<file path="config.mk">
export PLATFORM = asap7
export DESIGN_NAME = board_state_writer
export DESIGN_NICKNAME = d
export VERILOG_FILES = /design/src/rtl/board_state_writer_pkg.sv /design/src/rtl/board_state_writer_line_check.sv /design/src/rtl/board_state_writer.sv
export SDC_FILE = /design/constraint.sdc
export NUM_CORES = 1
export LEC_CHECK = 0
export BUFFER_PORTS_ARGS = -buffer_cell BUFx2_ASAP7_75t_R
export CAP_MARGIN = 20
export CORE_MARGIN = 3
export CORE_UTILIZATION = 45
export CORNER = BC
export CTS_BUF_LIST = BUFx4_ASAP7_75t_R BUFx8_ASAP7_75t_R
export DETAILED_ROUTE_END_ITERATION = 10
export GPL_TIMING_DRIVEN = 0
export MAX_ROUTING_LAYER = M5
export PLACE_DENSITY = 0.74
export SYNTH_ARGS = -nofsm -noshare
export SYNTH_HDL_FRONTEND = slang
export SYNTH_HIERARCHICAL = 1
export SYNTH_MINIMUM_KEEP_SIZE = 0
export SYNTH_SLANG_ARGS = --single-unit
</file>
<file path="constraint.sdc">
# times in ps, capacitances in fF
create_clock -name clk -period 470 [get_ports clk]
set_input_delay 94 -clock clk [delete_from_list [all_inputs] [get_ports clk]]
set_output_delay 94 -clock clk [all_outputs]
set_load 1 [all_outputs]
</file>
<file path="src/rtl/board_state_writer_pkg.sv">
// Shared tile/result encodings, FSM states and the win-line table for the tic-tac-toe board bus.
package board_state_writer_pkg;

    localparam logic [1:0] TILE_EMPTY = 2'b00;
    localparam logic [1:0] TILE_BLUE  = 2'b10;
    localparam logic [1:0] TILE_RED   = 2'b11;

    localparam logic [1:0] WIN_NONE = 2'b00;
    localparam logic [1:0] WIN_BLUE = 2'b10;
    localparam logic [1:0] WIN_RED  = 2'b11;
    localparam logic [1:0] WIN_DRAW = 2'b01;

    typedef enum logic [1:0] {
        ST_IDLE  = 2'd0,
        ST_APPLY = 2'd1,
        ST_EVAL  = 2'd2,
        ST_OVER  = 2'd3
    } state_t;

    localparam int unsigned NUM_LINES = 8;

    localparam logic [3:0] WIN_LINES [NUM_LINES][3] = '{
        '{4'd0, 4'd1, 4'd2},
        '{4'd3, 4'd4, 4'd5},
        '{4'd6, 4'd7, 4'd8},
        '{4'd0, 4'd3, 4'd6},
        '{4'd1, 4'd4, 4'd7},
        '{4'd2, 4'd5, 4'd8},
        '{4'd0, 4'd4, 4'd8},
        '{4'd2, 4'd4, 4'd6}
    };

    function automatic logic [1:0] tile_code(input logic [17:0] board, input int unsigned tile);
        return board[2*tile +: 2];
    endfunction

endpackage

</file>
<file path="src/rtl/board_state_writer_line_check.sv">
// Combinational three-in-a-row detector for one colour; reusable by move-hint logic.
module ttt_line_check
    import board_state_writer_pkg::*;
(
    input  logic [17:0] board,
    input  logic        colour_red,
    output logic        line_hit
);

    logic [1:0] want;
    logic       all_match;

    always_comb begin
        want      = colour_red ? TILE_RED : TILE_BLUE;
        line_hit  = 1'b0;
        all_match = 1'b0;
        for (int unsigned l = 0; l < NUM_LINES; l++) begin
            all_match = 1'b1;
            for (int unsigned k = 0; k < 3; k++) begin
                if (tile_code(board, 32'(WIN_LINES[l][k])) != want) begin
                    all_match = 1'b0;
                end
            end
            if (all_match) begin
                line_hit = 1'b1;
            end
        end
    end

endmodule

</file>
<file path="src/rtl/board_state_writer.sv">
// Authoritative tic-tac-toe board register: accepts moves, enforces turn order, and detects win/draw.
module board_state_writer
    import board_state_writer_pkg::*;
#(
    parameter bit          RED_FIRST = 1'b0,
    parameter int unsigned NUM_TILES = 9
) (
    input  logic        clk,
    input  logic        reset,
    input  logic        new_game,
    input  logic        move_valid,
    input  logic [3:0]  move_tile,
    output logic        move_ready,
    output logic        move_ack,
    output logic        move_reject,
    output logic [17:0] boardArr,
    output logic        turn_red,
    output logic [3:0]  move_count,
    output logic [1:0]  winner,
    output logic        game_over
);

    state_t      state;
    logic [3:0]  cap_tile;
    int unsigned tile_idx;
    logic [1:0]  cap_code;
    logic        tile_ok;
    logic        line_hit;

    ttt_line_check u_line_check (
        .board      (boardArr),
        .colour_red (turn_red),
        .line_hit   (line_hit)
    );

    // Occupancy is only looked up for in-range tiles so the board is never indexed past bit 17.
    always_comb begin
        tile_idx = 32'(cap_tile);
        cap_code = TILE_EMPTY;
        tile_ok  = 1'b0;
        if (tile_idx < NUM_TILES) begin
            cap_code = tile_code(boardArr, tile_idx);
            tile_ok  = !cap_code[1];
        end
    end

    always_ff @(posedge clk or negedge reset) begin
        if (!reset) begin
            state       <= ST_IDLE;
            cap_tile    <= '0;
            boardArr    <= {9{TILE_EMPTY}};
            turn_red    <= RED_FIRST;
            move_count  <= '0;
            winner      <= WIN_NONE;
            game_over   <= 1'b0;
            move_ready  <= 1'b1;
            move_ack    <= 1'b0;
            move_reject <= 1'b0;
        end else begin
            move_ack    <= 1'b0;
            move_reject <= 1'b0;
            if (new_game) begin
                state      <= ST_IDLE;
                cap_tile   <= '0;
                boardArr   <= {9{TILE_EMPTY}};
                turn_red   <= RED_FIRST;
                move_count <= '0;
                winner     <= WIN_NONE;
                game_over  <= 1'b0;
                move_ready <= 1'b1;
            end else begin
                case (state)
                    ST_IDLE: begin
                        if (move_valid && move_ready) begin
                            cap_tile   <= move_tile;
                            move_ready <= 1'b0;
                            state      <= ST_APPLY;
                        end
                    end
                    ST_APPLY: begin
                        if (tile_ok) begin
                            boardArr[2*tile_idx +: 2] <= turn_red ? TILE_RED : TILE_BLUE;
                            move_count <= move_count + 4'd1;
                            move_ack   <= 1'b1;
                            state      <= ST_EVAL;
                        end else begin
                            move_reject <= 1'b1;
                            move_ready  <= 1'b1;
                            state       <= ST_IDLE;
                        end
                    end
                    ST_EVAL: begin
                        // turn_red still names the mover here; it only toggles if play continues.
                        move_ready <= 1'b1;
                        if (line_hit) begin
                            winner    <= turn_red ? WIN_RED : WIN_BLUE;
                            game_over <= 1'b1;
                            state     <= ST_OVER;
                        end else if (move_count == 4'(NUM_TILES)) begin
                            winner    <= WIN_DRAW;
                            game_over <= 1'b1;
                            state     <= ST_OVER;
                        end else begin
                            turn_red <= !turn_red;
                            state    <= ST_IDLE;
                        end
                    end
                    ST_OVER: begin
                        if (move_valid && move_ready) begin
                            move_reject <= 1'b1;
                        end
                    end
                    default: state <= ST_IDLE;
                endcase
            end
        end
    end

endmodule
</file>
==> flow_metrics.env, run 1 <==
export IMPL_insertion_delay_ps=42
export IMPL_cp_max_fo=11
export IMPL_rrSetupSlack_ps=183
export IMPL_grt_max_degree=36
export IMPL_rr_worst_depth=10
export IMPL_placed_area_um2=37.40
export IMPL_slew_viol_final=0
export IMPL_fp_dieArea_um2=206.8
export IMPL_cts_max_level=2
export IMPL_firstDrtPassIters=3
export IMPL_yosysTopAreaCellShare=0.4197
export IMPL_synth_cells=225
export IMPL_synth_seq_cells=35
export IMPL_grt_pass1_wl_mm=1.080
export IMPL_period_needed_ps=287.4
export IMPL_timing_rr_start="turn_red$_DFFE_PN0P_"
export IMPL_max_cap_violations=0
export IMPL_start_kind="flop"
export IMPL_finalHoldViolations=0
export IMPL_ys_types=33
export IMPL_fin_crit_sh=0.6115
export IMPL_die_h_um=14.38
export IMPL_p_leak_nw=20.00
export IMPL_place_gp_congestion=0.6258
export IMPL_vias_per_cell=6.290
export IMPL_post_place_ws_ps=186.8
export IMPL_first_global_vias=2100
export IMPL_required_ps=500
export IMPL_cpPeakStageDelay_ps=50
export IMPL_wl_per_cell_um=1.865
export IMPL_cts_root_buf="BUFx4"
export IMPL_grt_util_all_layers=0.05176
export IMPL_cp_arrival_ps=317
export IMPL_crit_slowest_cell="DFFASRHQNx1"
export IMPL_path_class="reg2reg"
export IMPL_r2r_end="turn_red$_DFFE_PN0P_"
export IMPL_setup_slack_ps=182.6
export IMPL_grt_ovfl_total=0
export IMPL_wl_um=675
export IMPL_synth_area_top_cells="DFFASRHQNx1 42%, OA211x2 8.9%, INVx1 5.1%"
export IMPL_drive_above_1_share=0.3576
export IMPL_cts_sinks=35
export IMPL_boundaryPins=37
export IMPL_cts_setup_buffers=0
export IMPL_stdcell_area_um2=38.14
export IMPL_rows=30
export IMPL_dr_total_vias=2277
export IMPL_fin_hold_ws_ps=40.53
export IMPL_yosysTopAreaCell="DFFASRHQNx1"
export IMPL_hold_path_class="reg2reg"
export IMPL_cts_resized=0
export IMPL_start_util=0.4693
export IMPL_worst_ir_drop_vdd_mv=1.535
export IMPL_core_area_um2=67.36
export IMPL_drc=0
export IMPL_cts_tree="done"
export IMPL_ys_warn_count=33
export IMPL_nNetsFinal=309
export IMPL_dpl_hpwl_um=537.5
export IMPL_fillers=393
export IMPL_area_growth_pct=20.67
export IMPL_antenna_left=0
export IMPL_crit_start="turn_red$_DFFE_PN0P_"
export IMPL_max_freq_mhz=3480
export IMPL_portBuffers=35
export IMPL_rsz0062_at_grt="false"
export IMPL_synth_area_um2=31.61
export IMPL_path_cells="INVx2 > BUFx6f > BUFx12f > NOR3x1 > OA211x2 > OA211x2 > OR4x1 > OR4x1 > XNOR2x2 > AND2x2"
export IMPL_worstSetupEndpoint="turn_red$_DFFE_PN0P_"
export IMPL_clkTransAtPathRegs_ps=18
export IMPL_worstMarginPinSlew_ps=116.3
export IMPL_fin_skew_ps=2.611
export IMPL_power_density_nw_per_um2=5513
export IMPL_clk_path_buf_depth=2
export IMPL_ys_seq_area_frac=0.4197
export IMPL_run_status="finished clean"
export IMPL_diodes=0
export IMPL_slew_headroom=0.6367
export IMPL_cts_buffers=5
export IMPL_finalSetupTns_ps=0
export IMPL_mostFrequentLayoutCells="41 x BUFx2, 37 x INVx1, 35 x DFFASRHQNx1, 35 x TIEHIx1, 24 x OA211x2"
export IMPL_setup_viol=0
export IMPL_drtIter0Drc=47
export IMPL_die_w_um=14.38
export IMPL_avgSynthCellArea_um2=0.1405
export IMPL_cp_end_kind="flop"
export IMPL_final_common_cell="BUFx2"
export IMPL_postCtsHoldBufs=0
==> state kept, by name, summed over array words and instances (netlist names) <==
register,flops
boardArr,18
cap_tile,4
move_count,4
state,2
winner,2
game_over,1
move_ack,1
move_ready,1
move_reject,1
turn_red,1
==> routing by layer <==
| metal | vias to the layer above | global-route usage | wire length [um] | part of all wire |
|---|---|---|---|---|
| M5 | 0 | 0.01220 | 19 | 0.028 |
| M4 | 27 | 0.01502 | 57 | 0.084 |
| M7 | - | - | 0 | 0 |
| M6 | 0 | - | 0 | 0 |
| M3 | 107 | 0.08179 | 349 | 0.52 |
| M1 | 885 | - | - | - |
| M2 | 1258 | 0.08353 | 248 | 0.37 |
==> synth_stat cells, drive strengths merged <==
cell,count
INV,38
AO22,1
OR2,2
BUF,11
TIEHI,1
DFFASRHQN,35
OA211,24
AND2,12
AO21,8
OA21,2
XNOR2,7
OAI21,2
NOR3,6
AOI211,2
AO31,2
AND3,11
OR5,2
NAND2,15
AOI22,2
OR4,9
OR3,6
AOI21,12
AND4,6
NOR2,9
==> worst min-delay path by stage <==
stage                                      from               endpoint  slack (ps)  cells after the start
after CTS                 game_over$_DFFE_PN0P_  game_over$_DFFE_PN0P_          40                      1
after global routing      game_over$_DFFE_PN0P_  game_over$_DFFE_PN0P_          42                      1
final                     game_over$_DFFE_PN0P_  game_over$_DFFE_PN0P_          41                      1
after global placement    game_over$_DFFE_PN0P_  game_over$_DFFE_PN0P_          40                      1
after floorplan           game_over$_DFFE_PN0P_  game_over$_DFFE_PN0P_          38                      1
after detailed placement  game_over$_DFFE_PN0P_  game_over$_DFFE_PN0P_          40                      1
==> cells by family after synthesis <==
kind of cell / after synthesis / synth area share
xor+xnor: 7 / 0.03598
simple gates: 78 / 0.2422
buf+inv: 49 / 0.09271
flops: 35 / 0.4197
compound gates: 55 / 0.2080
other cells: 1 / 0.001384
==> through the flow <==
step                instances  power [W]  utilization
floorplan                 259  0.0001300            -
global placement          354  0.0001411       0.5552
detailed placement        354  0.0001414       0.5552
CTS                       362  0.0002112       0.5662
global route              362  0.0002186       0.5662
finish                    362  0.0002103       0.5662
==> cell type report <==
| cell class | instances | area [um^2] | share of cell area |
|---|---|---|---|
| Clock inverter | 3 | 0.2333 | 0.006116 |
| Multi-Input combinational cell | 140 | 15.37 | 0.4029 |
| Buffer | 11 | 1.254 | 0.03287 |
| Timing Repair Buffer | 35 | 2.552 | 0.06690 |
| Tap cell | 60 | 1.750 | 0.04587 |
| Tie cell | 35 | 1.531 | 0.04014 |
| Inverter | 38 | 1.677 | 0.04396 |
| Sequential cell | 35 | 13.27 | 0.3479 |
| Clock buffer | 5 | 0.5103 | 0.01338 |
==> critical path: cells and delay by family, from the launching register on <==
kind                   cells  cell delay, ps
AO/OA/AOI/OAI              2              47
XOR/XNOR                   1              21
buffers and inverters      3              61
flip-flops                 1              50
AND/OR/NAND/NOR            4              90
==> where the power goes <==
| group | internal (W) | switching [W] |
|---|---|---|
| combinational | 0.0000277 | 0.0000355 |
| sequential | 0.0000716 | 0.00000450 |
| clock | 0.0000291 | 0.0000419 |
| total | 0.000128 | 0.0000819 |
(Power assumes the default switching activity.)
==> run 2, diff against run 1 <==
--- a/config.mk
+++ b/config.mk
@@ -5,6 +5,7 @@
 export SDC_FILE = /design/constraint.sdc
 export NUM_CORES = 1
 export LEC_CHECK = 0
+export ABC_AREA = 1
 export BUFFER_PORTS_ARGS = -buffer_cell BUFx2_ASAP7_75t_R
 export CAP_MARGIN = 20
 export CORE_MARGIN = 3
@@ -14,7 +15,7 @@
 export DETAILED_ROUTE_END_ITERATION = 10
 export GPL_TIMING_DRIVEN = 0
 export MAX_ROUTING_LAYER = M5
-export PLACE_DENSITY = 0.74
+export PLACE_DENSITY = 0.73
 export SYNTH_ARGS = -nofsm -noshare
 export SYNTH_HDL_FRONTEND = slang
 export SYNTH_HIERARCHICAL = 1
==> constraint.sdc (replaced) <==
# times in ps, capacitances in fF
create_clock -name clk -period 290 [get_ports clk]
set_input_delay 58 -clock clk [delete_from_list [all_inputs] [get_ports clk]]
set_output_delay 58 -clock clk [all_outputs]
set_load 1 [all_outputs]
==> flow_metrics.env, run 2 <==
export IMPL_run_status="finished clean"
export IMPL_max_freq_mhz=3637
export IMPL_core_area_um2=76.98
export IMPL_ys_warn_count=33
export IMPL_fin_crit_sh=0.9480
export IMPL_die_h_um=14.94
export IMPL_first_global_vias=2305
export IMPL_ys_seq_area_frac=0.3692
export IMPL_drtIter0Drc=34
export IMPL_clk_path_buf_depth=2
export IMPL_path_cells="INVx3 > BUFx12f > INVx4 > NOR2x1 > NOR2x1 > INVx1 > AOI21x1 > NOR2x1 > NAND2x2 > AO21x1 > AND3x1 > NOR2x1 > OAI21x1"
export IMPL_antenna_left=0
export IMPL_async_reset_ff_frac=1.000
export IMPL_insertion_delay_ps=42
export IMPL_synth_cells=279
export IMPL_slew_headroom=0.6292
export IMPL_yosysTopAreaCellShare=0.3692
export IMPL_fillers=460
export IMPL_worst_ir_drop_vdd_mv=4.652
export IMPL_synth_top_flop_cell="DFFASRHQNx1"
export IMPL_area_growth_pct=19.19
export IMPL_rows=32
export IMPL_ys_types=31
export IMPL_setup_viol=0
export IMPL_synth_common_cells="58 x INVx1, 44 x NOR2x1, 35 x DFFASRHQNx1"
export IMPL_nNetsFinal=363
export IMPL_start_util=0.4669
export IMPL_fp_dieArea_um2=223.1
export IMPL_cpPeakStageDelay_ps=57
export IMPL_p_leak_nw=21.81
export IMPL_synth_seq_cells=35
export IMPL_crit_slowest_cell="DFFASRHQNx1"
export IMPL_cts_sinks=35
export IMPL_clkTransAtPathRegs_ps=16
export IMPL_top_register="boardArr"
export IMPL_portBuffers=35
export IMPL_grt_ovfl_total=0
export IMPL_rsz0062_at_grt="false"
export IMPL_worstMarginPinSlew_ps=118.6
export IMPL_power_density_nw_per_um2=17690
export IMPL_start_kind="flop"
export IMPL_fin_skew_ps=2.632
export IMPL_finalSetupTns_ps=0
export IMPL_cts_max_level=2
export IMPL_mostFrequentLayoutCells="57 x INVx1, 44 x NOR2x1, 39 x BUFx2"
export IMPL_cp_arrival_ps=305
export IMPL_path_class="reg2reg"
export IMPL_largest_register_ff_count=18
export IMPL_grt_util_all_layers=0.05366
export IMPL_cp_end_kind="flop"
export IMPL_vias_per_cell=5.579
export IMPL_drc=0
export IMPL_required_ps=320
export IMPL_report_power_total_w=0.0007578
export IMPL_place_gp_congestion=0.5728
export IMPL_cpMostUsedCell="NOR2x1"
export IMPL_wl_um=732
export IMPL_place_inst=412
export IMPL_rr_worst_depth=13
export IMPL_finalHoldViolations=0
export IMPL_dpl_hpwl_um=598.2
export IMPL_diodes=0
export IMPL_holdPathStages=2
export IMPL_synth_most_common_cell="INVx1"
export IMPL_firstDrtPassIters=3
export IMPL_cts_root_buf="BUFx4"
export IMPL_cts_tree="done"
export IMPL_drive_above_1_share=0.2640
export IMPL_synth_area_um2=35.94
export IMPL_grt_pass1_wl_mm=1.189
export IMPL_cts_buffers=5
export IMPL_dr_total_vias=2343
export IMPL_die_w_um=14.94
export IMPL_final_common_cell="INVx1"
export IMPL_synth_area_top_cells="DFFASRHQNx1 37%, NOR2x1 11%, OAI21x1 7.1%"
export IMPL_period_needed_ps=274.9
export IMPL_cp_max_fo=11
export IMPL_hold_path_class="in2reg"
export IMPL_reg_top3="boardArr x18, cap_tile x4, move_count x4"
export IMPL_cts_setup_buffers=0
export IMPL_slew_viol_final=0
export IMPL_stdcell_count=420
export IMPL_max_cap_violations=0
export IMPL_boundaryPins=37
export IMPL_grt_max_degree=36
export IMPL_wl_per_cell_um=1.743
export IMPL_avgSynthCellArea_um2=0.1288
export IMPL_yosysTopAreaCell="DFFASRHQNx1"
[run 2: cell count changes after synthesis, moves of 14 or more]
cell     previous run  this run
OA21x2              2        17
NOR2x1              9        44
OA211x2            24         2
INVx1              37        58
NAND2x1            14        28
OAI21x1             2        22
[run 2: cell families after synthesis]
logic type,after synthesis,synth area share
AND/OR/NAND/NOR,107,0.3014
buffers and inverters,71,0.1128
AO/OA/AOI/OAI,58,0.1822
other,1,0.001217
flip-flops,35,0.3692
XOR/XNOR,7,0.03327
[run 2: power breakdown]
group / leakage, nW / switching (W) / internal [W]
sequential: 3.58 / 0.0000256 / 0.000164
combinational: 17.5 / 0.000270 / 0.000158
clock: 0.761 / 0.0000612 / 0.0000801
total: 21.8 / 0.000356 / 0.000402
[run 2: layout make-up]
cell class	count	area, um^2	area share
multi-input combinational	172	18.57	0.4336
sequential	35	13.27	0.3097
clock buffer	8	0.9623	0.02246
buffer	10	1.254	0.02927
timing repair buffer	35	2.552	0.05956
inverter	61	2.829	0.06603
tie	35	1.531	0.03574
tap	64	1.866	0.04357
[run 2: critical path, delay by kind of cell (launching register included)]
family                 cells  cell delay, ps
and+or+nand+nor            6              92
DFF                        1              57
buffers and inverters      4              69
AOI/OAI and AO/OA          3              38
[run 2: final timing paths]
check	startpoint	to	slack [ps]
worst max-delay path	turn_red$_DFFE_PN0P_	state[1]$_DFFE_PN0P_	15
worst min-delay path	move_tile[3]	cap_tile[3]$_DFFE_PN0P_	29
min in group asynchronous	reset	move_count[1]$_DFFE_PN0P_	36
worst min register to register	state[0]$_DFFE_PN0P_	state[1]$_DFFE_PN0P_	44
max in group asynchronous	reset	move_ready$_DFFE_PN1P_	208
worst max register to register	turn_red$_DFFE_PN0P_	state[1]$_DFFE_PN0P_	15
[run 2: timing repair]
| item | in CTS | in global routing |
|---|---|---|
| setup endpoints to repair | 6 | 1 |
| endpoints found under the hold margin | 0 | 0 |
| hold buffers | 0 | 0 |
| resized for setup | 1 | 1 |
[run 2: per-stage QoR]
stage	util	setup WS (ps)	hold WS, ps	instance area [um^2]
3_5_place_dp	0.5436	-9.882	44.32	41.84
2_1_floorplan	-	13.38	32.21	37.43
4_1_cts	0.5563	10.17	29.21	42.82
6_report	0.5564	15.07	29.13	42.84
5_1_grt	0.5564	3.654	27.45	42.84
3_3_place_gp	0.5436	-9.183	44.46	41.84
[run 2: metal layers]
metal  vias to the layer above  wire length, um  global-route usage
M7                           -                0                   -
M3                         101              349             0.08033
M1                         958                -                   -
M6                           0                0                   -
M4                          20               69             0.02261
M5                           0               15            0.008657
M2                        1264              298             0.08891
==> run 3, diff against run 2 <==
--- a/config.mk
+++ b/config.mk
@@ -15,7 +15,7 @@
 export DETAILED_ROUTE_END_ITERATION = 10
 export GPL_TIMING_DRIVEN = 0
 export MAX_ROUTING_LAYER = M5
-export PLACE_DENSITY = 0.73
+export PLACE_DENSITY = 0.66
 export SYNTH_ARGS = -nofsm -noshare
 export SYNTH_HDL_FRONTEND = slang
 export SYNTH_HIERARCHICAL = 1
==> flow_metrics.env, run 3 (synthesis results as in run 2) <==
export IMPL_wl_per_cell_um=1.736
export IMPL_core_area_um2=76.98
export IMPL_fin_crit_sh=0.9498
export IMPL_grt_busiest_layer="M2"
export IMPL_start_util=0.4669
export IMPL_hold_path_class="in2reg"
export IMPL_cp_top_family="simple AND/OR/NAND/NOR gates"
export IMPL_reg_top3="boardArr x18, cap_tile x4, move_count x4"
export IMPL_grt_max_degree=36
export IMPL_post_place_ws_ps=-10.25
export IMPL_drc=0
export IMPL_max_cap_violations=0
export IMPL_cpPeakStageDelay_ps=58
export IMPL_first_global_vias=2291
export IMPL_diodes=0
export IMPL_firstDrtPassIters=3
export IMPL_cts_tree="done"
export IMPL_path_cells="INVx3 > BUFx12f > INVx4 > NOR2x1 > NOR2x1 > INVx1 > AOI21x1 > NOR2x1 > NAND2x2 > AO21x1 > AND3x1 > NOR2x1 > OAI21x1"
export IMPL_largest_register_ff_count=18
export IMPL_portBuffers=35
export IMPL_cts_max_level=2
export IMPL_required_ps=320
export IMPL_slew_viol_final=0
export IMPL_period_needed_ps=275.4
export IMPL_grt_ovfl_total=0
export IMPL_cpMostUsedCell="NOR2x1"
export IMPL_gr_usage_m4=0.02157
export IMPL_cts_root_buf="BUFx4"
export IMPL_die_w_um=14.94
export IMPL_worst_ir_drop_vdd_mv=3.528
export IMPL_worstMarginPinSlew_ps=128.5
export IMPL_run_status="finished clean"
export IMPL_setup_viol=0
export IMPL_fp_dieArea_um2=223.1
export IMPL_cts_buffers=5
export IMPL_p_leak_nw=21.66
export IMPL_place_inst=412
export IMPL_wl_um=729
export IMPL_cts_setup_buffers=0
export IMPL_finalSetupTns_ps=0
export IMPL_setup_slack_ps=14.56
export IMPL_grt_pass1_wl_mm=1.187
export IMPL_final_common_cell="INVx1"
export IMPL_cp_max_fo=11
export IMPL_rows=32
export IMPL_place_gp_congestion=0.5985
export IMPL_max_freq_mhz=3631
export IMPL_postCtsHoldBufs=0
export IMPL_mostFrequentLayoutCells="57 x INVx1, 44 x NOR2x1, 39 x BUFx2"
export IMPL_boundaryPins=37
export IMPL_cts_sinks=35
export IMPL_nNetsFinal=363
export IMPL_rsz0062_at_grt="false"
export IMPL_grt_util_all_layers=0.05373
export IMPL_cp_end_kind="flop"
export IMPL_grt_m2_usage=0.08439
export IMPL_area_growth_pct=18.78
export IMPL_finalHoldViolations=0
export IMPL_dpl_hpwl_um=592.7
export IMPL_clk_path_buf_depth=2
export IMPL_start_kind="flop"
export IMPL_clkTransAtPathRegs_ps=17
export IMPL_stdcell_count=420
export IMPL_fin_skew_ps=2.609
export IMPL_insertion_delay_ps=42
export IMPL_crit_slowest_cell="DFFASRHQNx1"
export IMPL_cp_arrival_ps=305
export IMPL_antenna_left=0
export IMPL_crit_buf_inv=4
export IMPL_dr_total_vias=2396
export IMPL_vias_per_cell=5.705
export IMPL_power_density_nw_per_um2=17340
export IMPL_path_class="reg2reg"
export IMPL_slew_headroom=0.5984
export IMPL_drive_above_1_share=0.2640
export IMPL_top_register="boardArr"
export IMPL_use_m3=0.08296
export IMPL_drtIter0Drc=54
export IMPL_die_h_um=14.94
==> run 3: cell types whose count changed in the layout (fill, tap and decap cells not counted), sizes merged <==
cell	change
BUF	-2
INV	+2
==> run 3: area by class of cell <==
type                            instances  area, um^2
Inverter                               61       2.829
Clock inverter                          2      0.1312
Timing Repair Buffer                   35       2.552
Buffer                                 10       1.254
Clock buffer                            6      0.6853
Tie cell                               35       1.531
Fill cell                             473       34.29
Multi-Input combinational cell        172       18.57
Tap cell                               64       1.866
Sequential cell                        35       13.27
==> run 3: per-stage QoR <==
step,hold slack (ps),area [um^2],utilization,total power [W]
after global placement,44.94,41.84,0.5436,0.0006218
after global routing,27.01,42.69,0.5545,0.0007727
final,29.12,42.69,0.5545,0.0007401
after detailed placement,45.52,41.84,0.5436,0.0006229
after floorplan,32.21,37.43,-,0.0005573
after CTS,28.29,42.68,0.5544,0.0007477
==> run 3: final timing paths <==
kind / start / end / slack (ps) / cells after the start
max: turn_red$_DFFE_PN0P_ / state[1]$_DFFE_PN0P_ / 15 / 13
min: move_tile[3] / cap_tile[3]$_DFFE_PN0P_ / 29 / 2
max reg2reg: turn_red$_DFFE_PN0P_ / state[1]$_DFFE_PN0P_ / 15 / 13
min reg2reg: state[0]$_DFFE_PN0P_ / state[1]$_DFFE_PN0P_ / 44 / 1
max in group asynchronous: reset / move_ready$_DFFE_PN1P_ / 198 / 1
min in group asynchronous: reset / boardArr[12]$_DFFE_PN0P_ / 32 / 1
==> run 3: routing by layer <==
layer / vias to the layer above / wire length (um)
M6: 0 / 0
M4: 28 / 65
M5: 0 / 26
M2: 1324 / 276
M3: 87 / 360
M7: - / 0
M1: 957 / -
==> run 3: repair_timing <==
action / in CTS / in global routing
pin swaps: 0 / 0
cloned: 0 / 0
gates resized for setup: 1 / 1
endpoints found under the setup margin: 6 / 2
==> run 3: power by group <==
group / internal (W) / switching, W
clock: 0.0000596 / 0.0000647
combinational: 0.000158 / 0.000269
sequential: 0.000163 / 0.0000254
total: 0.000381 / 0.000359
